File: src/rtl/hilo_wb_unit.sv
// hilo_wb_unit: writeback data select, HI/LO registers and an iterative
// multiply/divide sequencer that stalls HI/LO-dependent instructions.
// Optional build macro: HILO_FAST_MUL_EN selects a single-cycle combinational
// multiplier for MULT/MULTU. Divides stay iterative in both builds.
module hilo_wb_unit (
    input  logic        CLK,
    input  logic        RST,
    input  logic [31:0] Ins,
    input  logic [31:0] Rdata1,
    input  logic [31:0] Rdata2,
    input  logic [31:0] AluResult,
    input  logic [31:0] MemData,
    input  logic [31:0] PC4,
    output logic [31:0] Wdata,
    output logic        Stall,
    output logic        Busy,
    output logic [31:0] HI,
    output logic [31:0] LO
);

    // Opcode / function encodings shared with the rest of the core.
    localparam logic [5:0] R_FORM = 6'b000000;
    localparam logic [5:0] LW     = 6'b100011;
    localparam logic [5:0] JAL    = 6'b000011;
    localparam logic [5:0] JALR   = 6'b001001;  // R_FORM function code
    localparam logic [5:0] MFHI   = 6'b010000;
    localparam logic [5:0] MTHI   = 6'b010001;
    localparam logic [5:0] MFLO   = 6'b010010;
    localparam logic [5:0] MTLO   = 6'b010011;
    localparam logic [5:0] MULT   = 6'b011000;
    localparam logic [5:0] MULTU  = 6'b011001;
    localparam logic [5:0] DIV    = 6'b011010;
    localparam logic [5:0] DIVU   = 6'b011011;

    typedef enum logic [1:0] {
        S_IDLE = 2'd0,
        S_RUN  = 2'd1,
        S_FIX  = 2'd2
    } state_t;

    state_t      state_q, state_d;
    logic [4:0]  cnt_q, cnt_d;
    logic [63:0] prod_q, prod_d;   // mul: {partial, multiplier}; div: {remainder, quotient}
    logic [31:0] opnd_q, opnd_d;   // mul: multiplicand magnitude; div: divisor magnitude
    logic [31:0] rs_q, rs_d;       // raw rs, returned as HI on divide-by-zero
    logic        is_div_q, is_div_d;
    logic        neg_q, neg_d;     // product / quotient sign
    logic        rneg_q, rneg_d;   // remainder sign
    logic [31:0] hi_q, hi_d;
    logic [31:0] lo_q, lo_d;

    // Instruction decode.
    logic [5:0]  op, func;
    logic        is_r, is_mul, is_div, is_signed, hilo_cls, start_seq;
    logic        a_neg, b_neg;
    logic [31:0] a_mag, b_mag;

    assign op        = Ins[31:26];
    assign func      = Ins[5:0];
    assign is_r      = (op == R_FORM);
    assign is_mul    = is_r && ((func == MULT) || (func == MULTU));
    assign is_div    = is_r && ((func == DIV)  || (func == DIVU));
    assign is_signed = (func == MULT) || (func == DIV);
    assign hilo_cls  = is_r && ((func == MFHI) || (func == MFLO) || (func == MTHI) ||
                                (func == MTLO) || is_mul || is_div);

    assign Busy  = (state_q != S_IDLE);
    assign Stall = Busy & hilo_cls;
    assign HI    = hi_q;
    assign LO    = lo_q;

    // Operand magnitudes; unsigned forms pass through untouched.
    assign a_neg = is_signed & Rdata1[31];
    assign b_neg = is_signed & Rdata2[31];
    assign a_mag = a_neg ? (32'd0 - Rdata1) : Rdata1;
    assign b_mag = b_neg ? (32'd0 - Rdata2) : Rdata2;

`ifdef HILO_FAST_MUL_EN
    logic [63:0] a_ext, b_ext, fast_prod;
    // Both operands extended to 64 bits; the low 64 bits of the product are
    // the correct two's-complement result for signed and unsigned forms.
    assign a_ext     = {{32{is_signed & Rdata1[31]}}, Rdata1};
    assign b_ext     = {{32{is_signed & Rdata2[31]}}, Rdata2};
    assign fast_prod = a_ext * b_ext;
    assign start_seq = is_div;
`else
    assign start_seq = is_mul | is_div;
`endif

    // Writeback select: loads, then links, then HI/LO moves, then ALU.
    // JALR is the R-form link (function 001001), not a primary opcode.
    always_comb begin
        Wdata = AluResult;
        if (op == LW)
            Wdata = MemData;
        else if ((op == JAL) || (is_r && (func == JALR)))
            Wdata = PC4;
        else if (is_r && (func == MFHI))
            Wdata = hi_q;
        else if (is_r && (func == MFLO))
            Wdata = lo_q;
    end

    // One sequencer step: shift-add for multiply, restoring subtract for divide.
    logic [32:0] mul_sum;
    logic [63:0] mul_next;
    logic [32:0] div_shift, div_diff;
    logic        div_ge;
    logic [63:0] div_next;

    always_comb begin
        mul_sum   = {1'b0, prod_q[63:32]} + (prod_q[0] ? {1'b0, opnd_q} : 33'd0);
        mul_next  = {mul_sum, prod_q[31:1]};
        div_shift = prod_q[63:31];
        div_ge    = (div_shift >= {1'b0, opnd_q});
        div_diff  = div_shift - {1'b0, opnd_q};
        div_next  = div_ge ? {div_diff[31:0], prod_q[30:0], 1'b1}
                           : {prod_q[62:0], 1'b0};
    end

    // Sign fix-up of the finished magnitudes.
    logic [63:0] mul_res;
    logic [31:0] quo_res, rem_res;

    always_comb begin
        mul_res = neg_q  ? (64'd0 - prod_q) : prod_q;
        quo_res = neg_q  ? (32'd0 - prod_q[31:0])  : prod_q[31:0];
        rem_res = rneg_q ? (32'd0 - prod_q[63:32]) : prod_q[63:32];
    end

    // Next-state and datapath updates; everything holds by default.
    always_comb begin
        state_d  = state_q;
        cnt_d    = cnt_q;
        prod_d   = prod_q;
        opnd_d   = opnd_q;
        rs_d     = rs_q;
        is_div_d = is_div_q;
        neg_d    = neg_q;
        rneg_d   = rneg_q;
        hi_d     = hi_q;
        lo_d     = lo_q;
        case (state_q)
            S_IDLE: begin
                if (is_r && (func == MTHI))
                    hi_d = Rdata1;
                if (is_r && (func == MTLO))
                    lo_d = Rdata1;
`ifdef HILO_FAST_MUL_EN
                if (is_mul) begin
                    hi_d = fast_prod[63:32];
                    lo_d = fast_prod[31:0];
                end
`endif
                if (start_seq) begin
                    state_d  = S_RUN;
                    cnt_d    = 5'd0;
                    is_div_d = is_div;
                    rs_d     = Rdata1;
                    neg_d    = a_neg ^ b_neg;
                    rneg_d   = a_neg;
                    if (is_div) begin
                        prod_d = {32'd0, a_mag};
                        opnd_d = b_mag;
                    end else begin
                        prod_d = {32'd0, b_mag};
                        opnd_d = a_mag;
                    end
                end
            end
            S_RUN: begin
                prod_d = is_div_q ? div_next : mul_next;
                cnt_d  = cnt_q + 5'd1;
                if (cnt_q == 5'd31)
                    state_d = S_FIX;
            end
            S_FIX: begin
                state_d = S_IDLE;
                cnt_d   = 5'd0;
                if (!is_div_q) begin
                    hi_d = mul_res[63:32];
                    lo_d = mul_res[31:0];
                end else if (opnd_q == 32'd0) begin
                    hi_d = rs_q;
                    lo_d = 32'hFFFF_FFFF;
                end else begin
                    hi_d = rem_res;
                    lo_d = quo_res;
                end
            end
            default: state_d = S_IDLE;
        endcase
    end

    // State register; reset abandons any operation in flight.
    always_ff @(posedge CLK or negedge RST) begin
        if (!RST) begin
            state_q  <= S_IDLE;
            cnt_q    <= 5'd0;
            prod_q   <= 64'd0;
            opnd_q   <= 32'd0;
            rs_q     <= 32'd0;
            is_div_q <= 1'b0;
            neg_q    <= 1'b0;
            rneg_q   <= 1'b0;
            hi_q     <= 32'd0;
            lo_q     <= 32'd0;
        end else begin
            state_q  <= state_d;
            cnt_q    <= cnt_d;
            prod_q   <= prod_d;
            opnd_q   <= opnd_d;
            rs_q     <= rs_d;
            is_div_q <= is_div_d;
            neg_q    <= neg_d;
            rneg_q   <= rneg_d;
            hi_q     <= hi_d;
            lo_q     <= lo_d;
        end
    end

    // Instruction fields not needed here (register specifiers, shamt).
    logic unused_bits;
    assign unused_bits = ^{Ins[25:6], div_diff[32]};

endmodule

File: config.mk
export PLATFORM = ihp-sg13g2
export DESIGN_NAME = hilo_wb_unit
export DESIGN_NICKNAME = d
export VERILOG_FILES = /design/src/rtl/hilo_wb_unit.sv
export SDC_FILE = /design/constraint.sdc
export NUM_CORES = 1
export LEC_CHECK = 0
export ABC_AREA = 1
export ABC_CLOCK_PERIOD_IN_PS = 3000
export BUFFER_PORTS_ARGS = -buffer_cell sg13g2_buf_2
export CORE_UTILIZATION = 54
export CTS_CLUSTER_SIZE = 4
export DETAILED_ROUTE_END_ITERATION = 6
export GPL_TIMING_DRIVEN = 0
export HOLD_SLACK_MARGIN = 0.1
export PLACE_DENSITY = 0.79
export SYNTH_ARGS = -nofsm -noshare
export SYNTH_HDL_FRONTEND = slang
export SYNTH_SLANG_ARGS = --single-unit
export TNS_END_PERCENT = 5
File: constraint.sdc
create_clock -name CLK -period 3 [get_ports CLK]
set_input_delay 0.15 -clock CLK [delete_from_list [all_inputs] [get_ports CLK]]
set_output_delay 0.15 -clock CLK [all_outputs]
set_load 0.02 [all_outputs]
==> Yosys cells after proc, flatten, opt, wreduce, memory -nomap -nowiden <==
Cells that the tools add are included.
{ "totals": {"register_bits": 202, "out_inout_bits": 98, "in_bits": 194, "wordCells": 101} }
{ "classes": {"eq_ne": 18, "n_lt_le_gt_ge": 1, "bitwise": 5, "addsub": 8, "n_mux": 29, "reduce_logical": 30} }
{ "op_table": {"columns": ["op", "count"], "rows": [
  ["$mux 32", 17],
  ["$mux 64", 4],
  ["$pmux 32 s2", 2],
  ["$pmux 64 s2", 1],
  ["$sub 1x32->32 const A", 4],
  ["$sub 1x64->64 const A", 1],
  ["$eq 6x5->1 const B", 8],
  ["$add 32x32->33", 1],
  ["$ge 33x32->1", 1],
  ["$logic_not 32->1", 1],
  ["$sub 32x32->32", 1],
  ["$pmux 5 s3", 1],
  ["$reduce_and 2->1", 6],
  ["$logic_or 1x1->1", 9],
  ["$logic_and 1x1->1", 8],
  ["$ne 2x2->1 const B", 4],
  ["$eq 6x2->1 const B", 1],
  ["$eq 6x4->1 const B", 1],
  ["$eq 6x6->1 const B", 1],
  ["$logic_not 6->1", 1],
  ["$reduce_bool 2->1", 3],
  ["$add 5x1->5 const B", 1],
  ["$eq 5x5->1 const B", 1],
  ["$mux 5", 1],
  ["9 further kinds", 12]
]} }

==> Logic depth before layout (Yosys ltp) <==
Gate-level depths: netlist (run 1).
{ "logic_depth": {"depth_word": 8, "mapped_depth": 40, "ltp_nobuf": 38} }

==> Worst setup path before layout (run 1) <==
Ideal clock, no wire load.
{ "synth_timing": {"path_kind": "flip-flop to flip-flop", "startpoint": "register prod_q[0]", "endpoint": "register hi_q[30] (netlist: HI[30])", "path_slack_ns": 0.113, "stages_incl_launch_ff": 35, "arrival_ns": 2.761, "path_buffers": 3, "required_ns": 2.874, "setup_time_ns": 0.126, "period_less_slack_ns": 2.887, "cell_sequence": "dfrbpq_1 -> buf_16 -> inv_16 -> nand3_1 -> nand2b_2 -> nor2_2 -> nand2_2 -> nor2_2 -> nand3_1 -> nor2_2 -> nand2_2 -> nor2_2 -> nand2_2 -> nor2_2 -> nand2_2 -> nor3_2 -> nand2_2 -> nor2_2 -> nand2_2 -> nor2_2 -> nand2_2 -> nor2_2 -> nand3_1 -> nor2_2 -> nand3_1 -> nor3_2 -> nand3_1 -> buf_4 -> buf_16 -> o21ai_1 -> a21oi_1 -> o21ai_1 -> a21oi_2 -> a21oi_2 -> a21oi_2"} }
{ "synth_between": {"elab_chain_cells": 4} }
{ "synth_rtl": {"columns": ["element", "line", "source"], "rows": [
  ["start: declaration", "43", "logic [63:0] prod_q, prod_d;"],
  ["start signal: assignment", "211", "prod_q <= prod_d;"],
  ["$sub 1x64->64", "126", "mul_res = neg_q ? (64'd0 - prod_q) : prod_q;"],
  ["$mux 64", "126", null],
  ["$mux 32", "180", "if (!is_div_q) begin"],
  ["$pmux 32 s2", "143", "case (state_q)"],
  ["end signal: assignment", "217", "hi_q <= hi_d;"],
  ["end: declaration", "49", "logic [31:0] hi_q, hi_d;"]
]} }
No other way between the ends.
A chain may end at the register's enable or synchronous reset.

==> Worst setup path in the final report (run 1) <==
{ "layout_timing": {"startpoint": "register prod_q[1]", "endpoint": "register hi_q[3] (netlist: HI[3])"} }
The elaborated chain is that of the path after synthesis.

==> impl_metrics.env, run 1 <==
export IMPL_nets=3678
export IMPL_die_area_um2=80580
export IMPL_worstPathRequired_ps=3200
export IMPL_hold_ws_ps=132.3
export IMPL_taps=0
export IMPL_synth_compound_area_share_pct=24.49
export IMPL_dr_pass1_iters=5
export IMPL_crit_path_end_kind="flop"
export IMPL_grt_start_max_net_pins=11
export IMPL_hpwlAfterDp_mm=95.20
export IMPL_fmax_ghz=0.2519
export IMPL_pre_cts_ws_ps=-1043
export IMPL_drt_iter0_drc=2417
export IMPL_finalMaxSlewViolations=0
export IMPL_diodes=0
export IMPL_cp_max_fo=8
export IMPL_critPathMaxStageDelay_ps=190
export IMPL_synthSimpleGateAreaFrac_pct=27.74
export IMPL_drv_fanout=0
export IMPL_overflow=0
export IMPL_cap_violations=0
export IMPL_gp_routability_congestion=0.6040
export IMPL_synth_area_mux_share_pct=0
export IMPL_detail_route_wirelength_mm=119.8
export IMPL_viasPerCell=7.026
export IMPL_hp_class="in2reg"
export IMPL_drive_gt1_share_pct=17.17
export IMPL_grt_usage_pct=18.86
export IMPL_synth_seq_area_share_pct=29.59
export IMPL_finalCritPeriodShare_pct=132.3
export IMPL_clkTransAtPathRegs_ps=20
export IMPL_synth_area_per_cell_um2=11.73
export IMPL_critical_path_class="reg2reg"
export IMPL_die_x_um=283.9
export IMPL_setup_tns_ps=-39190
export IMPL_clkLatencyLatePin_ps=340
export IMPL_violations="setup timing"
export IMPL_layout_min_cycle_time_ps=3969
export IMPL_arrival_ps=4170
export IMPL_start_kind="flop"
export IMPL_grt_pass1_vias=22388
export IMPL_ff2ff_setup_slack_ps=-970
export IMPL_vias=24507
export IMPL_antenna_found_initial=0
export IMPL_peakVddDrop_uv=16100
export IMPL_dieHeight_um=283.9
export IMPL_tightest_slew_ps=442.1
export IMPL_power_density_nw_per_um2=314.3
export IMPL_setup_ws_ps=-969.3
export IMPL_wl_per_cell_um=34.35
export IMPL_cpMostUsedCell="nor2_2"
export IMPL_synth_xor_area_share_pct=5.556
export IMPL_static_leakage_power_nw=1497
export IMPL_start_util_pct=54.85
export IMPL_slew_headroom_pct=82.37
export IMPL_ios=292
export IMPL_port_buffers=251
export IMPL_clockBufferDepth=3
export IMPL_outcome="complete, but fails checks"
export IMPL_ys_ff_latch=202
export IMPL_syn_inst=2851
export IMPL_ys_warn_count=1
export IMPL_synth_cell_types=38
export IMPL_clock_sinks=202
export IMPL_rsz0062_at_grt="yes"
export IMPL_grt_pass1_wl_mm=173.0
export IMPL_synth_comb_area_leader="simple AND/OR/NAND/NOR gates"
export IMPL_clock_skew_ps=9.692
export IMPL_coreArea_um2=60970
export IMPL_netlist_area_um2=33440
export IMPL_antenna_left=0
export IMPL_numCtsBuffers=60
export IMPL_cp_slowest_cell="dfrbpq_1"
export IMPL_rows=65
export IMPL_finalSetupViolCount=81
export IMPL_htreeDepth=3
export IMPL_cts_tree="built"
export IMPL_syn_nets=3045
export IMPL_drc_errors=0
export IMPL_areaGrowthSynthToFinish_pct=25.15
export IMPL_root_buffer="buf_8"
export IMPL_finalHoldViolCount=0
==> cell type report <==
type | count | area [um^2]
clock buffer | 65 | 2752
sequential | 202 | 9903
timing repair buffer | 571 | 5291
fill | 3058 | 19120
multi-input combinational | 2088 | 19640
clock inverter | 1 | 7.258
inverter | 299 | 1742
buffer | 262 | 2513
==> where the power goes <==
group	internal (mW)	total (mW)	switching, mW
clock network	2.90	4.08	1.18
registers	4.38	4.63	0.252
logic	1.62	4.44	2.81
total	8.91	13.2	4.25
==> what timing repair did <==
action,CTS,global route
endpoints found under the hold margin,55,0
endpoints found under the setup margin,72,89
resized for setup,89,39
setup buffers,95,24
pin swaps,24,27
hold buffers,40,0
==> logic make-up after synthesis <==
| kind of cell | Yosys count |
|---|---|
| AND/OR/NAND/NOR | 1103 |
| AO/OA/AOI/OAI | 857 |
| buffers and inverters | 561 |
| flip-flops | 202 |
| XOR/XNOR | 128 |
==> synthesized netlist by cell type (all sizes together) <==
cell / instances / area [um^2]
a21oi: 436 / 4146
nand2: 359 / 2674
o21ai: 303 / 2749
inv: 299 / 1735
nor2: 295 / 2257
buf: 262 / 2486
dfrbpq: 202 / 9896
nand3: 172 / 1560
a22oi: 112 / 1215
nand2b: 112 / 1038
xnor2: 111 / 1611
nor3: 49 / 509.8
nor2b: 43 / 390.1
nand3b: 23 / 292.1
nand4: 19 / 206.8
xor2: 17 / 246.8
nor4: 14 / 163.3
and3: 7 / 88.91
and2: 6 / 54.43
a21o: 4 / 50.80
or2: 3 / 27.22
a221oi: 2 / 29.03
or3: 1 / 12.70
==> metrics by stage <==
| stage | power [mW] | utilization (%) | instance area, um^2 | instances |
|---|---|---|---|---|
| 2_1_floorplan | 7.409 | - | 33440 | 2851 |
| 3_3_place_gp | 8.468 | 58.58 | 35720 | 3102 |
| 3_5_place_dp | 8.722 | 61.01 | 37200 | 3306 |
| 4_1_cts | 12.92 | 68.58 | 41820 | 3507 |
| 5_1_grt | 13.60 | 68.64 | 41850 | 3488 |
| 6_report | 13.15 | 68.64 | 41850 | 3488 |
==> worst max-delay path: cells and delay by family, from the launching register on <==
| family | cells | cell delay [ps] |
|---|---|---|
| flip-flops | 1 | 190 |
| AO/OA/AOI/OAI | 4 | 500 |
| buffers and inverters | 6 | 620 |
| XOR/XNOR | 1 | 100 |
| AND/OR/NAND/NOR | 24 | 2380 |
==> registers in the layout, indices dropped and copies added, names as in the netlist <==
name,cells
rneg_q,1
state_q,2
cnt_q,5
HI,32
prod_q,64
opnd_q,32
rs_q,32
neg_q,1
is_div_q,1
LO,32
==> routing by layer <==
metal,part of all wire [%],track usage [%],up-vias,wire (um)
Metal5,1.7,0.5771,-,2092
Metal4,14,3.427,173,16330
Metal3,43,30.13,2198,51920
Metal2,41,42.80,11268,49470
Metal1,-,-,10868,-
==> layout by cell type (no fill, tap or decap), drive strengths merged, types with 17 or more instances in the layout <==
cell,n
nand2b,112
xor2,17
a21oi,436
dfrbpq,202
nand4,19
nor2,295
nand3b,23
inv,300
a22oi,112
xnor2,111
o21ai,303
nor2b,43
buf,859
nand2,359
nand3,172
dlygate4sd3,38
nor3,49
==> path summary, 6_finish.rpt <==
| kind | start | end | cells past startpoint |
|---|---|---|---|
| max in group asynchronous | RST | LO[22] | 6 |
| max | prod_q[1] | HI[3] | 35 |
| min | Rdata2[6] | opnd_q[6] | 4 |
| min reg2reg | rs_q[24] | rs_q[24] | 2 |
| min in group asynchronous | RST | rs_q[31] | 2 |
| max reg2reg | prod_q[1] | HI[3] | 35 |
Note: power is estimated with default switching activity, not from simulation.
==> run 2, diff against run 1 <==
SKIP_LAST_GASP = 1   (was not set)
==> impl_metrics.env, run 2 (same netlist as run 1, synthesis figures left out) <==
export IMPL_outcome="complete, but fails checks"
export IMPL_violations="setup timing"
export IMPL_clkTransAtPathRegs_ps=20
export IMPL_antenna_left=0
export IMPL_power_density_nw_per_um2=314.7
export IMPL_seq_power_share_pct=35.5
export IMPL_reg2reg_depth=36
export IMPL_clockBufferDepth=3
export IMPL_root_buffer="buf_8"
export IMPL_worstReg2RegEnd="HI[3]"
export IMPL_dr_wl_metal3_mm=51.75
export IMPL_p_sw_share_pct=32.11
export IMPL_static_leakage_power_nw=1509
export IMPL_taps=0
export IMPL_overflow=0
export IMPL_p_clk_share_pct=31.3
export IMPL_metal4_wirelength_mm=16.51
export IMPL_setup_ws_ps=-981.3
export IMPL_grt_pass1_wl_mm=172.6
export IMPL_comb_power_share_pct=33.2
export IMPL_peakVddDrop_uv=16690
export IMPL_crit_path_end_kind="flop"
export IMPL_critPathMaxStageDelay_ps=190
export IMPL_fmax_ghz=0.2512
export IMPL_wl_per_cell_um=34.18
export IMPL_ff2ff_setup_slack_ps=-980
export IMPL_cap_violations=0
export IMPL_start_util_pct=54.85
export IMPL_finalHoldViolCount=0
export IMPL_place_inst=3306
export IMPL_die_x_um=283.9
export IMPL_cp_max_fo=8
export IMPL_regMostFlops="prod_q"
export IMPL_diodes=0
export IMPL_seqCellArea_um2=9899
export IMPL_drv_fanout=0
export IMPL_cts_tree="built"
export IMPL_layout_min_cycle_time_ps=3981
export IMPL_final_cell_area_um2=41420
export IMPL_rsz0062_at_grt="yes"
export IMPL_coreArea_um2=60970
export IMPL_dieHeight_um=283.9
export IMPL_drt_iter0_drc=2485
export IMPL_hold_path_end="opnd_q[14]"
export IMPL_power_switching_mw=4.185
export IMPL_worstPathRequired_ps=3200
export IMPL_tightest_slew_ps=441.9
export IMPL_cp_slowest_cell="dfrbpq_2"
export IMPL_arrival_ps=4180
export IMPL_r2r_start="prod_q[0]"
export IMPL_min_delay_start="Rdata2[14]"
export IMPL_worstHoldPathCells=3
export IMPL_nets=3683
export IMPL_mostFrequentLayoutCell="buf_1"
export IMPL_p_total_mw=13.03
export IMPL_drc_errors=0
export IMPL_finalMaxSlewViolations=0
export IMPL_critical_path_class="reg2reg"
export IMPL_rows=65
export IMPL_cpMostUsedCell="nor2_2"
export IMPL_htreeDepth=3
export IMPL_detail_route_wirelength_mm=119.4
export IMPL_areaGrowthSynthToFinish_pct=23.86
export IMPL_finalCritPeriodShare_pct=132.7
export IMPL_fillers=3102
export IMPL_grt_pass1_vias=22364
export IMPL_hold_ws_ps=126.2
export IMPL_ios=292
export IMPL_finalSetupViolCount=88
export IMPL_hpwlAfterDp_mm=95.20
export IMPL_clock_skew_ps=12.14
export IMPL_start_kind="flop"
export IMPL_multi_input_area_um2=19420
export IMPL_final_cell_mix="buf_1 (473), a21oi_1 (385), nand2_1 (340), o21ai_1 (303), buf_2 (288)"
export IMPL_grt_start_max_net_pins=11
export IMPL_die_area_um2=80580
export IMPL_drive_gt1_share_pct=15.34
export IMPL_clkLatencyLatePin_ps=340
export IMPL_antenna_found_initial=0
export IMPL_hp_class="in2reg"
export IMPL_grt_usage_pct=18.82
export IMPL_wl_metal2_mm=49.07
export IMPL_clock_sinks=202
export IMPL_vias=24525
export IMPL_gp_routability_congestion=0.6040
export IMPL_viasPerCell=7.021
export IMPL_internal_power_mw=8.848
export IMPL_largest_reg_flops=64
export IMPL_post_dp_cell_area_um2=37200
export IMPL_numCtsBuffers=60
export IMPL_finalNonFillerCells=3493
export IMPL_slew_headroom_pct=82.37
export IMPL_dr_pass1_iters=5
export IMPL_port_buffers=251
## run 2: cell count changes in the layout (fill, tap and decap cells not counted), moves of 4 or more
cell / delta
nor2_1: +4
nor2_2: -4
buf_8: -5
buf_4: +5
buf_1: +16
nand2_2: -18
buf_16: -5
a21oi_1: +25
a21oi_2: -25
nand2_1: +18
buf_2: -7
## run 2: worst max-delay path, delay by kind of cell (launching register included)
kind | cells | cell delay [ps]
and+or+nand+nor | 24 | 2400
buffers and inverters | 7 | 630
AOI/OAI and AO/OA | 4 | 490
DFF | 1 | 190
xor gates and xnor gates | 1 | 100
## run 2: metal layers
layer	part of all wire (%)	up-vias	track usage, %
Metal1	-	10884	-
Metal2	41	11283	42.13
Metal3	43	2201	30.05
Metal4	14	157	3.891
Metal5	1.7	-	0.6754
## run 2: power by group through the flow
stage	registers (mW)	clock network (mW)	logic, mW
after detailed placement	4.64	0	4.09
after CTS	4.61	4.04	4.17
final	4.63	4.07	4.33
after global routing	4.66	4.16	4.67
after global placement	4.64	0	3.83
after floorplan	4.64	0	2.76
## run 2: worst max-delay path by stage
stage,startpoint,to,slack (ps)
after floorplan,prod_q[0],HI[30],110
after global placement,prod_q[0],HI[13],-690
after detailed placement,prod_q[0],HI[22],-1040
after CTS,prod_q[0],LO[17],-800
after global routing,prod_q[0],HI[3],-1100
final,prod_q[0],HI[3],-980
## run 2: repair_timing
item	CTS	global route
pin swaps	14	22
hold buffers	40	0
setup endpoints to repair	72	90
endpoints found under the hold margin	54	0
setup buffers	95	25
gates resized for setup	18	27
## run 2: stage by stage
| step | TNS [ps] | setup slack (ps) | util [%] |
|---|---|---|---|
| 6_report | -54730 | -981.3 | 67.94 |
| 5_1_grt | -70930 | -1097 | 67.94 |
| 4_1_cts | -47820 | -798.6 | 67.86 |
| 3_5_place_dp | -59450 | -1043 | 61.01 |
| 3_3_place_gp | -26020 | -690.9 | 58.58 |
| 2_1_floorplan | 0 | 113.5 | - |
## run 2: area by class of cell
| cell class | instances | share of cell area (%) |
|---|---|---|
| Timing Repair Buffer | 576 | 12.35 |
| Clock buffer | 65 | 6.645 |
| Clock inverter | 1 | 0.01752 |
| Multi-Input combinational cell | 2088 | 46.89 |
| Buffer | 262 | 6.001 |
| Sequential cell | 202 | 23.90 |
| Inverter | 299 | 4.201 |
==> run 3, diff against run 2 <==
CELL_PAD_IN_SITES_DETAIL_PLACEMENT = 0   (was not set)
CELL_PAD_IN_SITES_GLOBAL_PLACEMENT = 2   (was not set)
CORE_UTILIZATION = 32   (was 54)
PLACE_DENSITY = not set   (was 0.79)
PLACE_DENSITY_LB_ADDON = 0.1   (was not set)
==> impl_metrics.env, run 3 (same netlist as run 1, synthesis figures left out) <==
export IMPL_outcome="complete, but fails checks"
export IMPL_violations="setup timing"
export IMPL_critical_path_class="reg2reg"
export IMPL_detail_route_wirelength_mm=138.1
export IMPL_largest_reg_flops=64
export IMPL_worstPathRequired_ps=3160
export IMPL_power_density_nw_per_um2=323.8
export IMPL_start_kind="flop"
export IMPL_areaGrowthSynthToFinish_pct=23.90
export IMPL_critPathMaxStageDelay_ps=330
export IMPL_hold_ws_ps=143.7
export IMPL_cp_max_fo=8
export IMPL_antenna_found_initial=0
export IMPL_rsz0062_at_grt="yes"
export IMPL_grt_pass1_wl_mm=192.2
export IMPL_start_util_pct=32.27
export IMPL_critPathBufInv=7
export IMPL_clkTransAtPathRegs_ps=20
export IMPL_regMostFlops="prod_q"
export IMPL_viasPerCell=6.307
export IMPL_htreeDepth=3
export IMPL_finalMaxSlewViolations=0
export IMPL_static_leakage_power_nw=4072
export IMPL_tightest_slew_ps=492.5
export IMPL_critPathTopFamily="simple AND/OR/NAND/NOR gates"
export IMPL_hp_class="in2reg"
export IMPL_hpwlAfterDp_mm=116.8
export IMPL_mostFrequentLayoutCell="buf_1"
export IMPL_rows=85
export IMPL_peakVddDrop_uv=9854
export IMPL_taps=0
export IMPL_die_x_um=358.3
export IMPL_gp_routability_congestion=0.5281
export IMPL_final_cell_mix="buf_1 (497), a21oi_1 (365), nand2_1 (340), o21ai_1 (303), buf_2 (289)"
export IMPL_cpMostUsedCell="nor2_2"
export IMPL_grt_pass1_vias=22460
export IMPL_root_buffer="buf_16"
export IMPL_setup_ws_ps=-1109
export IMPL_ios=292
export IMPL_wl_per_cell_um=39.60
export IMPL_dieHeight_um=358.3
export IMPL_nets=3679
export IMPL_die_area_um2=128400
export IMPL_numCtsBuffers=60
export IMPL_finalSetupViolCount=87
export IMPL_setup_tns_ps=-63510
export IMPL_drv_fanout=0
export IMPL_vias=22006
export IMPL_p_total_mw=13.42
export IMPL_cp_slowest_cell="nand3_1"
export IMPL_port_buffers=251
export IMPL_clock_sinks=202
export IMPL_overflow=0
export IMPL_grt_start_max_net_pins=9
export IMPL_fmax_ghz=0.2434
export IMPL_cap_violations=0
export IMPL_finalCritPeriodShare_pct=137.0
export IMPL_drive_gt1_share_pct=15.85
export IMPL_drt_iter0_drc=1365
export IMPL_slew_headroom_pct=80.36
export IMPL_finalHoldViolCount=0
export IMPL_crit_path_end_kind="flop"
export IMPL_seqCellArea_um2=9898
export IMPL_cts_tree="built"
export IMPL_clkLatencyLatePin_ps=290
export IMPL_arrival_ps=4270
export IMPL_diodes=0
export IMPL_clockBufferDepth=3
export IMPL_fillers=6956
export IMPL_pre_cts_ws_ps=-1372
export IMPL_clock_skew_ps=12.60
export IMPL_multi_input_area_um2=19530
export IMPL_grt_usage_pct=13.85
export IMPL_antenna_left=0
export IMPL_dr_pass1_iters=7
export IMPL_layout_min_cycle_time_ps=4109
export IMPL_drc_errors=0
export IMPL_coreArea_um2=103600
## run 3: changes by cell type in the layout (fill, tap and decap cells not counted)
cell / delta
nor3_1: +1
a21oi_1: -20
a21oi_2: +20
dfrbpq_1: +1
nor3_2: -1
buf_4: -3
buf_16: +9
nor2_1: -1
dlygate4sd3_1: -26
nor2_2: +1
buf_1: +24
buf_2: +1
dfrbpq_2: -1
buf_8: -9
## run 3: worst paths after layout
check	endpoint	start	slack, ps	cells past startpoint
setup / recovery	HI[28]	prod_q[0]	-1110	36
hold / removal	rs_q[2]	Rdata1[2]	140	3
setup reg to reg	HI[28]	prod_q[0]	-1110	36
hold reg to reg	rs_q[21]	rs_q[21]	290	2
max in group asynchronous	rs_q[19]	RST	1450	6
min in group asynchronous	prod_q[37]	RST	470	2
## run 3: layout make-up
type / count / area share (%)
clock inverters: 1 / 0.01751
flip-flops and latches: 202 / 23.89
clock buffers: 65 / 7.115
plain buffers: 262 / 6.021
inverters: 299 / 4.199
repair buffers: 572 / 11.64
multi-input cells: 2088 / 47.12
## run 3: where the power goes
part           switching [mW]  internal (mW)  total (mW)
Combinational            2.86           1.55        4.41
Clock                    1.26           3.14        4.40
Sequential              0.228           4.38        4.61
Total                    4.35           9.06        13.4
## run 3: worst min-delay path: stages
cell and delay, ps:
buf_2 70, inv_1 90, o21ai_1 80
## run 3: per-layer routing
metal | global-route usage (%) | wire length [um] | share of wire (%)
Metal5 | 0.4158 | 1223 | 0.89
Metal4 | 0.9639 | 6142 | 4.4
Metal3 | 25.05 | 68710 | 50
Metal2 | 29.21 | 62080 | 45
## run 3: metrics by stage
step	cell area, um^2	util, %	instances
2_1_floorplan	33440	-	2851
3_3_place_gp	35720	34.47	3102
3_5_place_dp	37190	35.89	3305
4_1_cts	41870	40.40	3579
5_1_grt	41440	39.98	3489
6_report	41440	39.98	3489
## run 3: what timing repair did
| item | in CTS | in global routing |
|---|---|---|
| setup buffers | 194 | 17 |
| pin swaps | 10 | 36 |
| endpoints found under the setup margin | 70 | 104 |
| gates cloned | 0 | 0 |
| gates resized for setup | 18 | 41 |
| hold buffers | 14 | 0 |
| hold endpoints to repair | 16 | 0 |
